## config.mk

```make
export PLATFORM = asap7
export DESIGN_NAME = hssim_map_feeder_flat
export DESIGN_NICKNAME = d
export VERILOG_FILES = /design/src/rtl/hssim_map_feeder_if.sv /design/src/rtl/hssim_map_feeder.sv /design/src/flat_wrapper.sv
export SDC_FILE = /design/constraint.sdc
export NUM_CORES = 1
export LEC_CHECK = 0
export ABC_AREA = 1
export BUFFER_PORTS_ARGS = -buffer_cell BUFx2_ASAP7_75t_R
export CORE_MARGIN = 1
export CORE_UTILIZATION = 55
export CORNER = TC
export DETAILED_ROUTE_END_ITERATION = 12
export GPL_ROUTABILITY_DRIVEN = 0
export PLACE_DENSITY = 0.81
export SKIP_CTS_REPAIR_TIMING = 1
export SYNTH_ARGS = -nofsm -noshare
export SYNTH_HDL_FRONTEND = slang
export SYNTH_SLANG_ARGS = --single-unit
```

## constraint.sdc

```tcl
# times in ps, capacitances in fF
create_clock -name clk -period 330 [get_ports clk]
set_clock_uncertainty 5 [all_clocks]
set_input_delay 0 -clock clk [delete_from_list [all_inputs] [get_ports clk]]
set_output_delay 0 -clock clk [all_outputs]
set_load 2 [all_outputs]
```

## src/rtl/hssim_map_feeder_if.sv

```systemverilog
// Paired old/new map beat stream feeding the HSSIM transmit side.
// Source drives the master modport, the feeder consumes through the slave modport.
interface hssim_map_feeder_if #(
  parameter int DATA_WIDTH = 128
) ();
  logic                  tvalid;
  logic                  tready;
  logic [DATA_WIDTH-1:0] old_tdata;
  logic [DATA_WIDTH-1:0] new_tdata;
  logic                  tlast;

  modport master (output tvalid, old_tdata, new_tdata, tlast, input tready);
  modport slave  (input tvalid, old_tdata, new_tdata, tlast, output tready);
endinterface

```

## src/rtl/hssim_map_feeder.sv

```systemverilog
// HSSIM transmit feeder: registers old/avg/new map beats, counts a frame's beats,
// then flushes the HSSIM pipeline with zero beats before returning to idle.
module hssim_map_feeder #(
  parameter int PIXELS_PER_BEAT = 16,
  parameter int INPUT_WIDTH     = 8,
  parameter int IMAGE_DIM       = 512,
  parameter int FLUSH_CYCLES    = 8,
  localparam int DATA_WIDTH     = INPUT_WIDTH * PIXELS_PER_BEAT
) (
  input  logic                  clk,
  input  logic                  aresetn,
  hssim_map_feeder_if.slave     s_axis,
  input  logic                  hold,
  output logic                  stall,
  output logic [DATA_WIDTH-1:0] old_map,
  output logic [DATA_WIDTH-1:0] avg_map,
  output logic [DATA_WIDTH-1:0] new_map,
  output logic                  frame_start,
  output logic                  frame_done,
  output logic                  err_tlast
);

  localparam int BEATS   = IMAGE_DIM * IMAGE_DIM / PIXELS_PER_BEAT;
  localparam int CNT_W   = (BEATS > 1) ? $clog2(BEATS) : 1;
  localparam int FLUSH_W = (FLUSH_CYCLES > 1) ? $clog2(FLUSH_CYCLES) : 1;
  localparam logic [CNT_W-1:0]   LAST_BEAT  = CNT_W'(BEATS - 1);
  localparam logic [FLUSH_W-1:0] LAST_FLUSH = FLUSH_W'(FLUSH_CYCLES - 1);

  typedef enum logic [1:0] {IDLE, STREAM, FLUSH} state_t;

  state_t                state_reg, state_next;
  logic [CNT_W-1:0]      beat_cnt_reg, beat_cnt_next;
  logic [FLUSH_W-1:0]    flush_cnt_reg, flush_cnt_next;
  logic                  stall_reg, stall_next;
  logic [DATA_WIDTH-1:0] old_map_reg, old_map_next;
  logic [DATA_WIDTH-1:0] avg_map_reg, avg_map_next;
  logic [DATA_WIDTH-1:0] new_map_reg, new_map_next;
  logic                  frame_start_reg, frame_start_next;
  logic                  frame_done_reg, frame_done_next;
  logic                  err_tlast_reg, err_tlast_next;

  logic                  tready;
  logic                  accept;
  logic                  last_beat;
  logic                  flush_step;
  logic                  flush_end;
  logic [DATA_WIDTH-1:0] avg_beat;

  // Rounded average per pixel; the extra sum bit keeps 255+255+1 from wrapping.
  generate
    for (genvar gi = 0; gi < PIXELS_PER_BEAT; gi++) begin : g_avg
      logic [INPUT_WIDTH:0] sum;
      assign sum = {1'b0, s_axis.old_tdata[gi*INPUT_WIDTH +: INPUT_WIDTH]}
                 + {1'b0, s_axis.new_tdata[gi*INPUT_WIDTH +: INPUT_WIDTH]}
                 + {{INPUT_WIDTH{1'b0}}, 1'b1};
      assign avg_beat[gi*INPUT_WIDTH +: INPUT_WIDTH] = sum[INPUT_WIDTH:1];
    end
  endgenerate

  // Ready is gated by reset so the source sees no acceptance while held in reset.
  assign tready        = aresetn && (state_reg == IDLE || state_reg == STREAM) && !hold;
  assign s_axis.tready = tready;
  assign accept        = s_axis.tvalid && tready;
  assign last_beat     = (beat_cnt_reg == LAST_BEAT);
  assign flush_step    = (state_reg == FLUSH) && !hold;
  assign flush_end     = flush_step && (flush_cnt_reg == LAST_FLUSH);

  always_ff @(posedge clk or negedge aresetn) begin
    if (!aresetn) state_reg <= IDLE;
    else          state_reg <= state_next;
  end

  always_comb begin
    state_next = state_reg;
    case (state_reg)
      IDLE:    if (accept) state_next = last_beat ? FLUSH : STREAM;
      STREAM:  if (accept && last_beat) state_next = FLUSH;
      FLUSH:   if (flush_end) state_next = IDLE;
      default: state_next = IDLE;
    endcase
  end

  always_comb begin
    beat_cnt_next    = beat_cnt_reg;
    flush_cnt_next   = flush_cnt_reg;
    stall_next       = 1'b1;
    old_map_next     = old_map_reg;
    avg_map_next     = avg_map_reg;
    new_map_next     = new_map_reg;
    frame_start_next = 1'b0;
    frame_done_next  = 1'b0;
    err_tlast_next   = 1'b0;
    if (accept) begin
      stall_next       = 1'b0;
      old_map_next     = s_axis.old_tdata;
      avg_map_next     = avg_beat;
      new_map_next     = s_axis.new_tdata;
      frame_start_next = (state_reg == IDLE);
      err_tlast_next   = (s_axis.tlast != last_beat);
      beat_cnt_next    = last_beat ? '0 : beat_cnt_reg + 1'b1;
      flush_cnt_next   = '0;
    end else if (flush_step) begin
      stall_next      = 1'b0;
      old_map_next    = '0;
      avg_map_next    = '0;
      new_map_next    = '0;
      flush_cnt_next  = flush_end ? '0 : flush_cnt_reg + 1'b1;
      frame_done_next = flush_end;
    end
  end

  always_ff @(posedge clk or negedge aresetn) begin
    if (!aresetn) begin
      beat_cnt_reg    <= '0;
      flush_cnt_reg   <= '0;
      stall_reg       <= 1'b1;
      old_map_reg     <= '0;
      avg_map_reg     <= '0;
      new_map_reg     <= '0;
      frame_start_reg <= 1'b0;
      frame_done_reg  <= 1'b0;
      err_tlast_reg   <= 1'b0;
    end else begin
      beat_cnt_reg    <= beat_cnt_next;
      flush_cnt_reg   <= flush_cnt_next;
      stall_reg       <= stall_next;
      old_map_reg     <= old_map_next;
      avg_map_reg     <= avg_map_next;
      new_map_reg     <= new_map_next;
      frame_start_reg <= frame_start_next;
      frame_done_reg  <= frame_done_next;
      err_tlast_reg   <= err_tlast_next;
    end
  end

  assign stall       = stall_reg;
  assign old_map     = old_map_reg;
  assign avg_map     = avg_map_reg;
  assign new_map     = new_map_reg;
  assign frame_start = frame_start_reg;
  assign frame_done  = frame_done_reg;
  assign err_tlast   = err_tlast_reg;

endmodule
```

## src/flat_wrapper.sv

```systemverilog
// flat-port wrapper written by rule: the top's interface ports become plain ports
module hssim_map_feeder_flat 
#(
  parameter int PIXELS_PER_BEAT = 16,
  parameter int INPUT_WIDTH     = 8,
  parameter int IMAGE_DIM       = 512,
  parameter int FLUSH_CYCLES    = 8,
  localparam int DATA_WIDTH     = INPUT_WIDTH * PIXELS_PER_BEAT
)
  (clk, aresetn, hold, stall, old_map, avg_map, new_map, frame_start, frame_done, err_tlast, s_axis_tvalid, s_axis_old_tdata, s_axis_new_tdata, s_axis_tlast, s_axis_tready);
  hssim_map_feeder_if s_axis_i ();
  input  logic clk;
  input  logic aresetn;
  input  logic hold;
  output logic stall;
  output logic [DATA_WIDTH-1:0] old_map;
  output logic [DATA_WIDTH-1:0] avg_map;
  output logic [DATA_WIDTH-1:0] new_map;
  output logic frame_start;
  output logic frame_done;
  output logic err_tlast;
  input wire logic [$bits(s_axis_i.tvalid)-1:0] s_axis_tvalid;
  input wire logic [$bits(s_axis_i.old_tdata)-1:0] s_axis_old_tdata;
  input wire logic [$bits(s_axis_i.new_tdata)-1:0] s_axis_new_tdata;
  input wire logic [$bits(s_axis_i.tlast)-1:0] s_axis_tlast;
  output wire logic [$bits(s_axis_i.tready)-1:0] s_axis_tready;
  assign s_axis_i.tvalid = s_axis_tvalid;
  assign s_axis_i.old_tdata = s_axis_old_tdata;
  assign s_axis_i.new_tdata = s_axis_new_tdata;
  assign s_axis_i.tlast = s_axis_tlast;
  assign s_axis_tready = s_axis_i.tready;
  hssim_map_feeder #(.PIXELS_PER_BEAT(PIXELS_PER_BEAT), .INPUT_WIDTH(INPUT_WIDTH), .IMAGE_DIM(IMAGE_DIM), .FLUSH_CYCLES(FLUSH_CYCLES)) u_core (.clk(clk), .aresetn(aresetn), .s_axis(s_axis_i), .hold(hold), .stall(stall), .old_map(old_map), .avg_map(avg_map), .new_map(new_map), .frame_start(frame_start), .frame_done(frame_done), .err_tlast(err_tlast));
endmodule
```

==> metrics.txt, run 1 <==
final wirelength=10830 um; setup violators final=0; Placed Area=406.5 um^2; Setup CP Type=flop to flop; failing checks=negative hold slack, max-slew violations; library cells used by synthesis=31; DRT Pass-1 Iters=5; Max Fclk=3040 MHz; port bufs=649; fin crit period=329.0 ps; Tightest Pin Transition=433.4 ps; largest net degree at the start of global routing=172; cell area after synthesis=340.7 um^2; layout cell share with drive strength beyond 1=40.39%; CP top delay family=simple AND/OR/NAND/NOR gates; Max Cap Viol=0; Final HPWL DP=6581 um; WL M2=2715 um; Synth top area share=45.29%; footprint of the multi-input gates=148.8 um^2; pwr/cell area=10210 nW/um^2; crit-path cells=BUFx3 > AND4x2 > NOR2x2 > BUFx24 > AO32x1; max incr delay on CP=70 ps; Boundary Pins=650; vias in the first global route=24849; Congestion Overflow GR=0; Final Max Slew Viols=86; routed len/inst=2.438 um; Reg clk slew, reported paths=25 ps; CTS tree=done; Top FF cell, synth=DFFASRHQNx1; H-tree levels=1; fin crit share=99.69%; post-synthesis register bit count=407; outcome=complete, but fails checks; top-count cell post-synth=INVx1; worst hold slack=-44.71 ps; M3 Wirelength=5515 um; CTS Root Cell=BUFx8; total core area=610.3 um^2; M4 routed WL=2013 um; Final nets=4520; crit-path max FO=89; Final ANT Viol Nets=0; Yosys top cell by area=DFFASRHQNx1; first-pass GRT wire length=12970 um; CP Capture Type=flop; Bufs and invs on worst path=2; Gate Count Post-Synth=2498; clock sinks=407; Mean Syn Cell Area=0.1364 um^2; ranking of synthesized cells by area=DFFASRHQNx1 45%, AO32x1 9.9%, INVx1 8.3%; die area=722.9 um^2; final instance area=471.9 um^2; # diodes=0; DR iter-0 viols=1005; Die Y-Extent=26.89 um; post-synthesis sequential area ratio=45.29%; Skew-Pair Late Insertion Delay=96 ps; startpoint types=flop; synth cell count leaders=644 x INVx1, 407 x DFFASRHQNx1, 288 x AO32x1; critical path arrival=407 ps; leakage power=312.0 nW; Rows=91; CTS Buf Count=24; Slowest-stage cell, CP=AO32x1; Die X=26.89 um; Post-Route Setup TNS=0 ps; Syn-to-layout area delta=38.54%; Tot GR Track Use=13.60%; drt via density=7.300; register area=154.3 um^2; WP data required=408 ps; Fin. Hold Viols=240; DRC errors left=0; total number of vias=32419; Warnings, synthesis=1; clock buffer depth=3; worst-case headroom to the max-slew limit=-35.44%; fill count=2193; VDD IR max=4.326 mV; asr flop ratio synth=100.0%; Initial Util=55.82%; Hold Path Class=input port to flop
==> final cells by class <==
| type | count | share of cell area (%) |
|---|---|---|
| sequential | 407 | 32.69 |
| multi-input combinational | 1329 | 31.52 |
| timing repair buffer | 1429 | 22.78 |
| inverter | 645 | 5.987 |
| tie | 407 | 3.772 |
| clock buffer | 35 | 1.937 |
| tap | 182 | 1.125 |
| clock inverter | 7 | 0.1854 |
==> power breakdown <==
| group | total (mW) | internal (mW) | switching [mW] | leakage (nW) |
|---|---|---|---|---|
| logic | 1.97 | 0.856 | 1.11 | 228 |
| clock network | 1.13 | 0.590 | 0.542 | 15.0 |
| registers | 1.72 | 1.60 | 0.113 | 68.8 |
==> through the flow <==
step / hold slack [ps] / setup slack [ps] / std cells / power (mW) / utilization (%)
after detailed placement: 2.365 / 33.98 / 3651 / 3.459 / 66.60
final: -44.71 / 1.039 / 4441 / 4.818 / 77.33
after floorplan: -31.67 / 70.22 / 2904 / 2.858 / -
after CTS: -102.8 / 18.49 / 3693 / 4.562 / 68.24
after global routing: -49.49 / -3.581 / 4441 / 4.934 / 77.33
after global placement: 2.699 / 39.60 / 3651 / 3.430 / 66.60
==> worst register-to-register path: stages, from the launching register on <==
cell	delay, ps
DFFASRHQNx1	60
BUFx3	23
AND4x2	48
NOR2x2	23
BUFx24	32
AO32x1	126
==> per-layer routing <==
metal | up-vias | GRT usage, % | share of wire, %
M5 | 14 | 4.048 | 5.3
M2 | 16706 | 30.44 | 25
M1 | 11098 | - | -
M7 | - | 0 | 0.028
M4 | 586 | 5.577 | 19
M3 | 4013 | 27.07 | 51
M6 | 2 | 0 | 0.092
==> layout by cell type (no fill, tap or decap), types with 14 or more instances in the layout <==
cell	netlist	final
AND2x2	63	63
AO21x1	24	24
AO22x1	16	16
AO32x1	288	288
AOI21x1	62	62
AOI22x1	17	17
BUFx16f	0	23
BUFx2	80	1392
BUFx3	30	16
BUFx6f	4	14
DFFASRHQNx1	407	407
FAx1	16	16
INVx1	644	643
MAJx2	22	22
NAND2x1	279	279
NOR2x1	139	138
OA21x2	14	14
OAI21x1	213	213
TIEHIx1	1	407
XNOR2x2	35	35
XOR2x2	98	98
==> worst paths after layout <==
kind                                        start                      to  slack, ps  cells after the start
max                           u_core.state_reg[1]      u_core.old_map[67]          1                      5
min                          s_axis_old_tdata[64]      u_core.old_map[64]        -45                      4
max reg2reg                   u_core.state_reg[1]      u_core.old_map[67]          1                      5
min reg2reg                u_core.beat_cnt_reg[5]  u_core.beat_cnt_reg[5]         53                      1
max in group asynchronous                 aresetn            u_core.stall         83                      7
min in group asynchronous                 aresetn      u_core.avg_map[83]          3                      6
==> kinds of logic (layout without fill, tap and decap cells) <==
group / Yosys count / in the layout / synth area share, %
adders and majority gates: 38 / 38 / 1.806
buffers and inverters: 761 / 2116 / 11.05
other: 1 / 407 / 0.01284
and+or+nand+nor: 523 / 523 / 13.88
AOI/OAI and AO/OA: 635 / 635 / 21.70
xor gates and xnor gates: 133 / 133 / 6.262
DFF: 407 / 407 / 45.29
No activity file was read; power rests on OpenSTA's default activity.
==> run 2: changes to the inputs <==
--- a/config.mk
+++ b/config.mk
@@ -5,14 +5,13 @@
 export SDC_FILE = /design/constraint.sdc
 export NUM_CORES = 1
 export LEC_CHECK = 0
-export ABC_AREA = 1
 export BUFFER_PORTS_ARGS = -buffer_cell BUFx2_ASAP7_75t_R
 export CORE_MARGIN = 1
 export CORE_UTILIZATION = 55
 export CORNER = TC
 export DETAILED_ROUTE_END_ITERATION = 12
 export GPL_ROUTABILITY_DRIVEN = 0
-export PLACE_DENSITY = 0.81
+export PLACE_DENSITY = 0.82
 export SKIP_CTS_REPAIR_TIMING = 1
 export SYNTH_ARGS = -nofsm -noshare
 export SYNTH_HDL_FRONTEND = slang
==> metrics.txt, run 2 <==
DRC errors left=0 (unchanged); Hold Path Depth=4 (unchanged); Max Cap Viol=0 (unchanged); Bufs and invs on worst path=2 (unchanged); post-synthesis sequential area ratio=49.30% (+4.0 points); clock sinks=407 (unchanged); top-count cell post-synth=INVx1; Synth top area share=49.30% (+4.0 points); Die X=25.85 um (-3.8%); worst hold slack=-45.26 ps (-0.5492 ps); Boundary Pins=650 (unchanged); Place WS=1.123 ps (-32.85 ps); DR iter-0 viols=1011 (+0.60%); Post-Route Setup TNS=-259.0 ps (-259.0 ps); routed len/inst=2.753 um (+13%); # diodes=0 (unchanged); synth cell count leaders=436 x INVx1, 407 x DFFASRHQNx1, 326 x AO32x1; final instance area=436.2 um^2 (-7.6%); crit-path max FO=142 (+60%); CP Capture Type=flop; CTS Root Cell=BUFx8; startpoint types=flop; critical path arrival=427 ps (+20 ps); Yosys top cell by area=DFFASRHQNx1; CP top delay family=compound AO/OA/AOI/OAI gates; most frequent cells in the layout=1293 x BUFx2, 435 x INVx1, 407 x DFFASRHQNx1, 407 x TIEHIx1, 326 x AO32x1; Congestion Overflow GR=0 (unchanged); fin crit period=346.9 ps (+17.90 ps); final wirelength=10610 um (-2.0%); r2r worst-path depth=4 (-1); max incr delay on CP=76 ps (+6 ps); WP data required=411 ps (+2 ps); Mean Syn Cell Area=0.1534 um^2 (+12%); setup ws final=-16.86 ps (-17.90 ps); failing checks=negative hold slack, negative setup slack; Hold Path Class=input port to flop; worst setup path start=u_core.state_reg[1]; total core area=565.8 um^2 (-7.3%); CTS tree=done; DRT Pass-1 Iters=5 (unchanged); Slowest-stage cell, CP=AO32x1; VDD IR max=5.075 mV (+17%); cell area after synthesis=313.0 um^2 (-8.1%); layout cell share with drive strength beyond 1=48.90% (+8.5 points); Tot GR Track Use=14.42% (+0.82 points); library cells used by synthesis=34 (+9.7%); Warnings, synthesis=1 (unchanged); Worst Hold Endpoint=u_core.old_map[8]; GR Util M3=29.12% (+2.1 points); Initial Util=55.31% (-0.51 points); Placed Area=376.3 um^2 (-7.4%); Gate Count Post-Synth=2040 (-18%); layer with the highest usage=M2; Final HPWL DP=6143 um (-6.7%); vias in the first global route=22864 (-8.0%); drt via density=7.864 (+7.7%); worst flop-to-flop path startpoint=u_core.state_reg[1]; largest net degree at the start of global routing=185 (+7.6%); leakage power=288.4 nW (-7.5%); post-synthesis register bit count=407 (unchanged); worst-case headroom to the max-slew limit=8.655% (+44 points); Worst Min Path Start=s_axis_old_tdata[8]; outcome=complete, but fails checks; Syn-to-layout area delta=39.38%; M4 GRT Util=7.344% (+1.8 points); Fin. Hold Viols=269 (+12%); CTS Buf Count=24 (unchanged); die area=668.4 um^2 (-7.5%); Tightest Pin Transition=292.3 ps (-141.1 ps); fill count=1960 (-11%); Final Max Slew Viols=0 (-100%); Die Y-Extent=25.85 um (-3.8%); Final nets=3938 (-13%); first-pass GRT wire length=12490 um (-3.6%); Max Fclk=2883 MHz (-5.2%); setup violators final=38 (+38); clock buffer depth=3 (unchanged); H-tree levels=1 (unchanged); crit-path cells=AND3x4 > BUFx24 > AO32x1 > BUFx2; Final ANT Viol Nets=0 (unchanged); placed cells=3159 (-13%); flop2flop setup slack=-17 ps (-18 ps); Setup CP Type=flop to flop; Reg clk slew, reported paths=19 ps (-6 ps); Rows=88 (-3.3%); Top FF cell, synth=DFFASRHQNx1; Total Power=4.746 mW (-1.5%); Skew-Pair Late Insertion Delay=95 ps (-2 ps); port bufs=649 (unchanged); asr flop ratio synth=100.0% (unchanged); commonest non-fill, non-tap cell in the layout=BUFx2; pwr/cell area=10880 nW/um^2 (+6.6%); global-route track usage on M2=31.10% (+0.66 points); total number of vias=30314 (-6.5%); Reg-to-Reg End=u_core.new_map[49]; post-route insts no fill=3855 (-13%); fin crit share=105.1% (+5.4 points); ranking of synthesized cells by area=DFFASRHQNx1 49%, AO32x1 12%, XOR2x2 7.5%
[run 2: changes by cell type after synthesis, moves of 32 or more]
cell     delta
AOI21x1    -46
XOR2x2     +48
NOR2x1    -110
AO21x1     +58
OAI21x1   -207
BUFx2      +55
OA211x2    +32
INVx1     -208
AO32x1     +38
MAJx2      +84
NAND2x1   -262
[run 2: metrics by stage]
| step | hold slack (ps) | utilization [%] |
|---|---|---|
| after floorplan | -31.67 | - |
| after global placement | -3.267 | 66.51 |
| after detailed placement | -3.379 | 66.51 |
| after CTS | -109.1 | 68.30 |
| after global routing | -48.29 | 77.09 |
| final | -45.26 | 77.09 |
[run 2: logic make-up after synthesis]
group | Yosys count | synth area share [%]
AO/OA/AOI/OAI | 542 | 19.99
XOR/XNOR | 204 | 10.46
adder cells (fa/ha/maj) | 122 | 5.488
buffers and inverters | 575 | 9.345
flip-flops | 407 | 49.30
other | 1 | 0.01398
AND/OR/NAND/NOR | 189 | 5.404
[run 2: worst min-delay path: cells and delay by family]
family                 cells  cell delay [ps]
buffers and inverters      3               50
AOI/OAI and AO/OA          1               23
[run 2: routing by layer]
layer	wire length, um	up-vias
M7	10	-
M6	23	6
M5	536	40
M4	2187	674
M3	5283	4256
M2	2570	15466
M1	-	9872
[run 2: worst max path at each step]
stage | end | cells after the start | slack (ps)
finish | u_core.new_map[49] | 4 | -17
global route | u_core.new_map[49] | 4 | -11
CTS | u_core.avg_map[23] | 5 | -4
detailed placement | u_core.avg_map[23] | 5 | 1
global placement | u_core.avg_map[31] | 5 | 6
floorplan | u_core.beat_cnt_reg[12] | 6 | 17
[run 2: power breakdown]
| group | switching, mW | internal [mW] |
|---|---|---|
| sequential | 0.128 | 1.63 |
| combinational | 0.960 | 0.904 |
| clock | 0.551 | 0.579 |
| total | 1.64 | 3.11 |
[run 2: cell type report]
type	instances	area, um^2	share of cell area, %
repair buffers	1327	100.1	22.94
well taps	176	5.132	1.177
flip-flops and latches	407	154.3	35.37
multi-input cells	1057	129.5	29.70
clock inverters	12	1.341	0.3075
clock buffers	32	8.792	2.016
inverters	437	19.23	4.409
tie cells	407	17.80	4.081
==> run 3: changes to the inputs <==
--- a/config.mk
+++ b/config.mk
@@ -5,8 +5,8 @@
 export SDC_FILE = /design/constraint.sdc
 export NUM_CORES = 1
 export LEC_CHECK = 0
-export BUFFER_PORTS_ARGS = -buffer_cell BUFx2_ASAP7_75t_R
-export CORE_MARGIN = 1
+export BUFFER_PORTS_ARGS = -buffer_cell BUFx4_ASAP7_75t_R
+export CORE_MARGIN = 0.5
 export CORE_UTILIZATION = 55
 export CORNER = TC
 export DETAILED_ROUTE_END_ITERATION = 12
==> metrics.txt, run 3 (synthesized netlist as in run 2, its figures left out) <==
outcome=complete, but fails checks; failing checks=negative hold slack, max-slew violations, negative setup slack; Worst Min Path Start=s_axis_tlast; Setup CP Type=flop to flop; DRC errors left=0 (unchanged); H-tree levels=1 (unchanged); flop2flop setup slack=-60 ps (-43 ps); Die Y-Extent=24.85 um (-3.9%); Rows=88 (unchanged); layout cell share with drive strength beyond 1=48.80% (-0.097 points); clock sinks=407 (unchanged); Max Cap Viol=0 (unchanged); leakage power=320.2 nW (+11%); Die X=24.85 um (-3.9%); critical path arrival=467 ps (+40 ps); Tot GR Track Use=15.24% (+0.81 points); most frequent cells in the layout=648 x BUFx4, 647 x BUFx2, 435 x INVx1; Reg clk slew, reported paths=16 ps (-2 ps); vias in the first global route=22733 (-0.57%); Skew-Pair Late Insertion Delay=95 ps (about the same); worst hold slack=-44.28 ps (+0.9791 ps); startpoint types=flop; final instance area=452.5 um^2 (+3.7%); r2r worst-path depth=5 (+1); Reg-to-Reg End=u_core.new_map[101]; CTS Root Cell=BUFx8; setup ws final=-59.78 ps (-42.93 ps); DR iter-0 viols=853 (-16%); Hold Path Class=input port to flop; CTS Buf Count=23 (-4.2%); crit-path max FO=177 (+25%); Initial Util=55.31% (unchanged); DRT Pass-1 Iters=5 (unchanged); commonest non-fill, non-tap cell in the layout=BUFx4; drt via density=7.776 (-1.1%); Final Max Slew Viols=154 (+154); largest net degree at the start of global routing=178 (-3.8%); port bufs=649 (unchanged); Boundary Pins=650 (unchanged); WP data required=407 ps (-3 ps); worst flop-to-flop path startpoint=u_core.state_reg[1]; Final Util=79.98% (+2.9 points); CTS tree=done; Tightest Pin Transition=395.6 ps (+103.3 ps); worst setup path start=u_core.state_reg[1]; worst setup path endpoint=u_core.new_map[101]; Max Fclk=2566 MHz (-11%); total core area=565.8 um^2 (unchanged); # diodes=0 (unchanged); first-pass GRT wire length=12170 um (-2.6%); die area=617.7 um^2 (-7.6%); worst-case headroom to the max-slew limit=-23.62% (-32 points); pwr/cell area=10850 nW/um^2 (-0.29%); final wirelength=10110 um (-4.7%); clock buffer depth=3 (unchanged); Placed Area=396.3 um^2 (+5.3%); Final nets=3935 (-0.076%); Final ANT Viol Nets=0 (unchanged); fill count=1942 (-0.92%); fin crit share=118.1% (+13 points); fin crit period=389.8 ps (+42.93 ps); CP Capture Type=flop; setup violators final=90 (+140%); routed len/inst=2.628 um (-4.5%); Congestion Overflow GR=0 (unchanged); Hold Path Depth=3 (-1); Final HPWL DP=5970 um (-2.8%); total number of vias=29922 (-1.3%); Post-Route Setup TNS=-3470 ps (-3211 ps); VDD IR max=4.760 mV (-6.2%); Fin. Hold Viols=322 (+20%); Syn-to-layout area delta=44.60%
[run 3: stage by stage]
step / worst slack [ps] / power [mW] / cells
global placement: 24.40 / 3.580 / 3166
CTS: 18.47 / 4.638 / 3205
global route: -0.4669 / 5.012 / 3848
detailed placement: 22.48 / 3.607 / 3166
finish: -59.78 / 4.910 / 3848
floorplan: 17.17 / 2.794 / 2446
[run 3: per-layer routing]
layer | vias up | track usage [%] | routed length [um]
M1 | 9864 | - | -
M2 | 15316 | 33.18 | 2415
M3 | 4119 | 31.66 | 5125
M4 | 605 | 6.936 | 2058
M5 | 14 | 3.195 | 490
M6 | 4 | 0 | 11
M7 | - | 0 | 10
[run 3: critical path, stage by stage, from the launching register on]
cell,delay [ps]
DFFASRHQNx1,73
AND3x2,28
BUFx3,24
BUFx10,32
AO32x1,81
BUFx2,23
[run 3: layout make-up]
class                           instances  area (um^2)  share of cell area [%]
Clock inverter                          4       0.3499                 0.07732
Timing Repair Buffer                 1325        117.7                   26.01
Inverter                              437        19.23                   4.249
Tap cell                              176        5.132                   1.134
Tie cell                              407        17.80                   3.934
Sequential cell                       407        154.3                   34.09
Multi-Input combinational cell       1057        129.4                   28.59
Clock buffer                           35        8.646                   1.910
[run 3: report_power, final]
part | internal (mW) | switching [mW]
clock network | 0.548 | 0.518
logic | 1.14 | 0.956
registers | 1.62 | 0.125
total | 3.31 | 1.60
[run 3: worst min-delay path by stage]
stage,end,slack [ps]
3_3_place_gp,u_core.old_map[67],-4
3_5_place_dp,u_core.avg_map[67],-4
4_1_cts,u_core.avg_map[68],-107
2_1_floorplan,u_core.stall,-32
5_1_grt,u_core.err_tlast,-49
6_report,u_core.err_tlast,-44
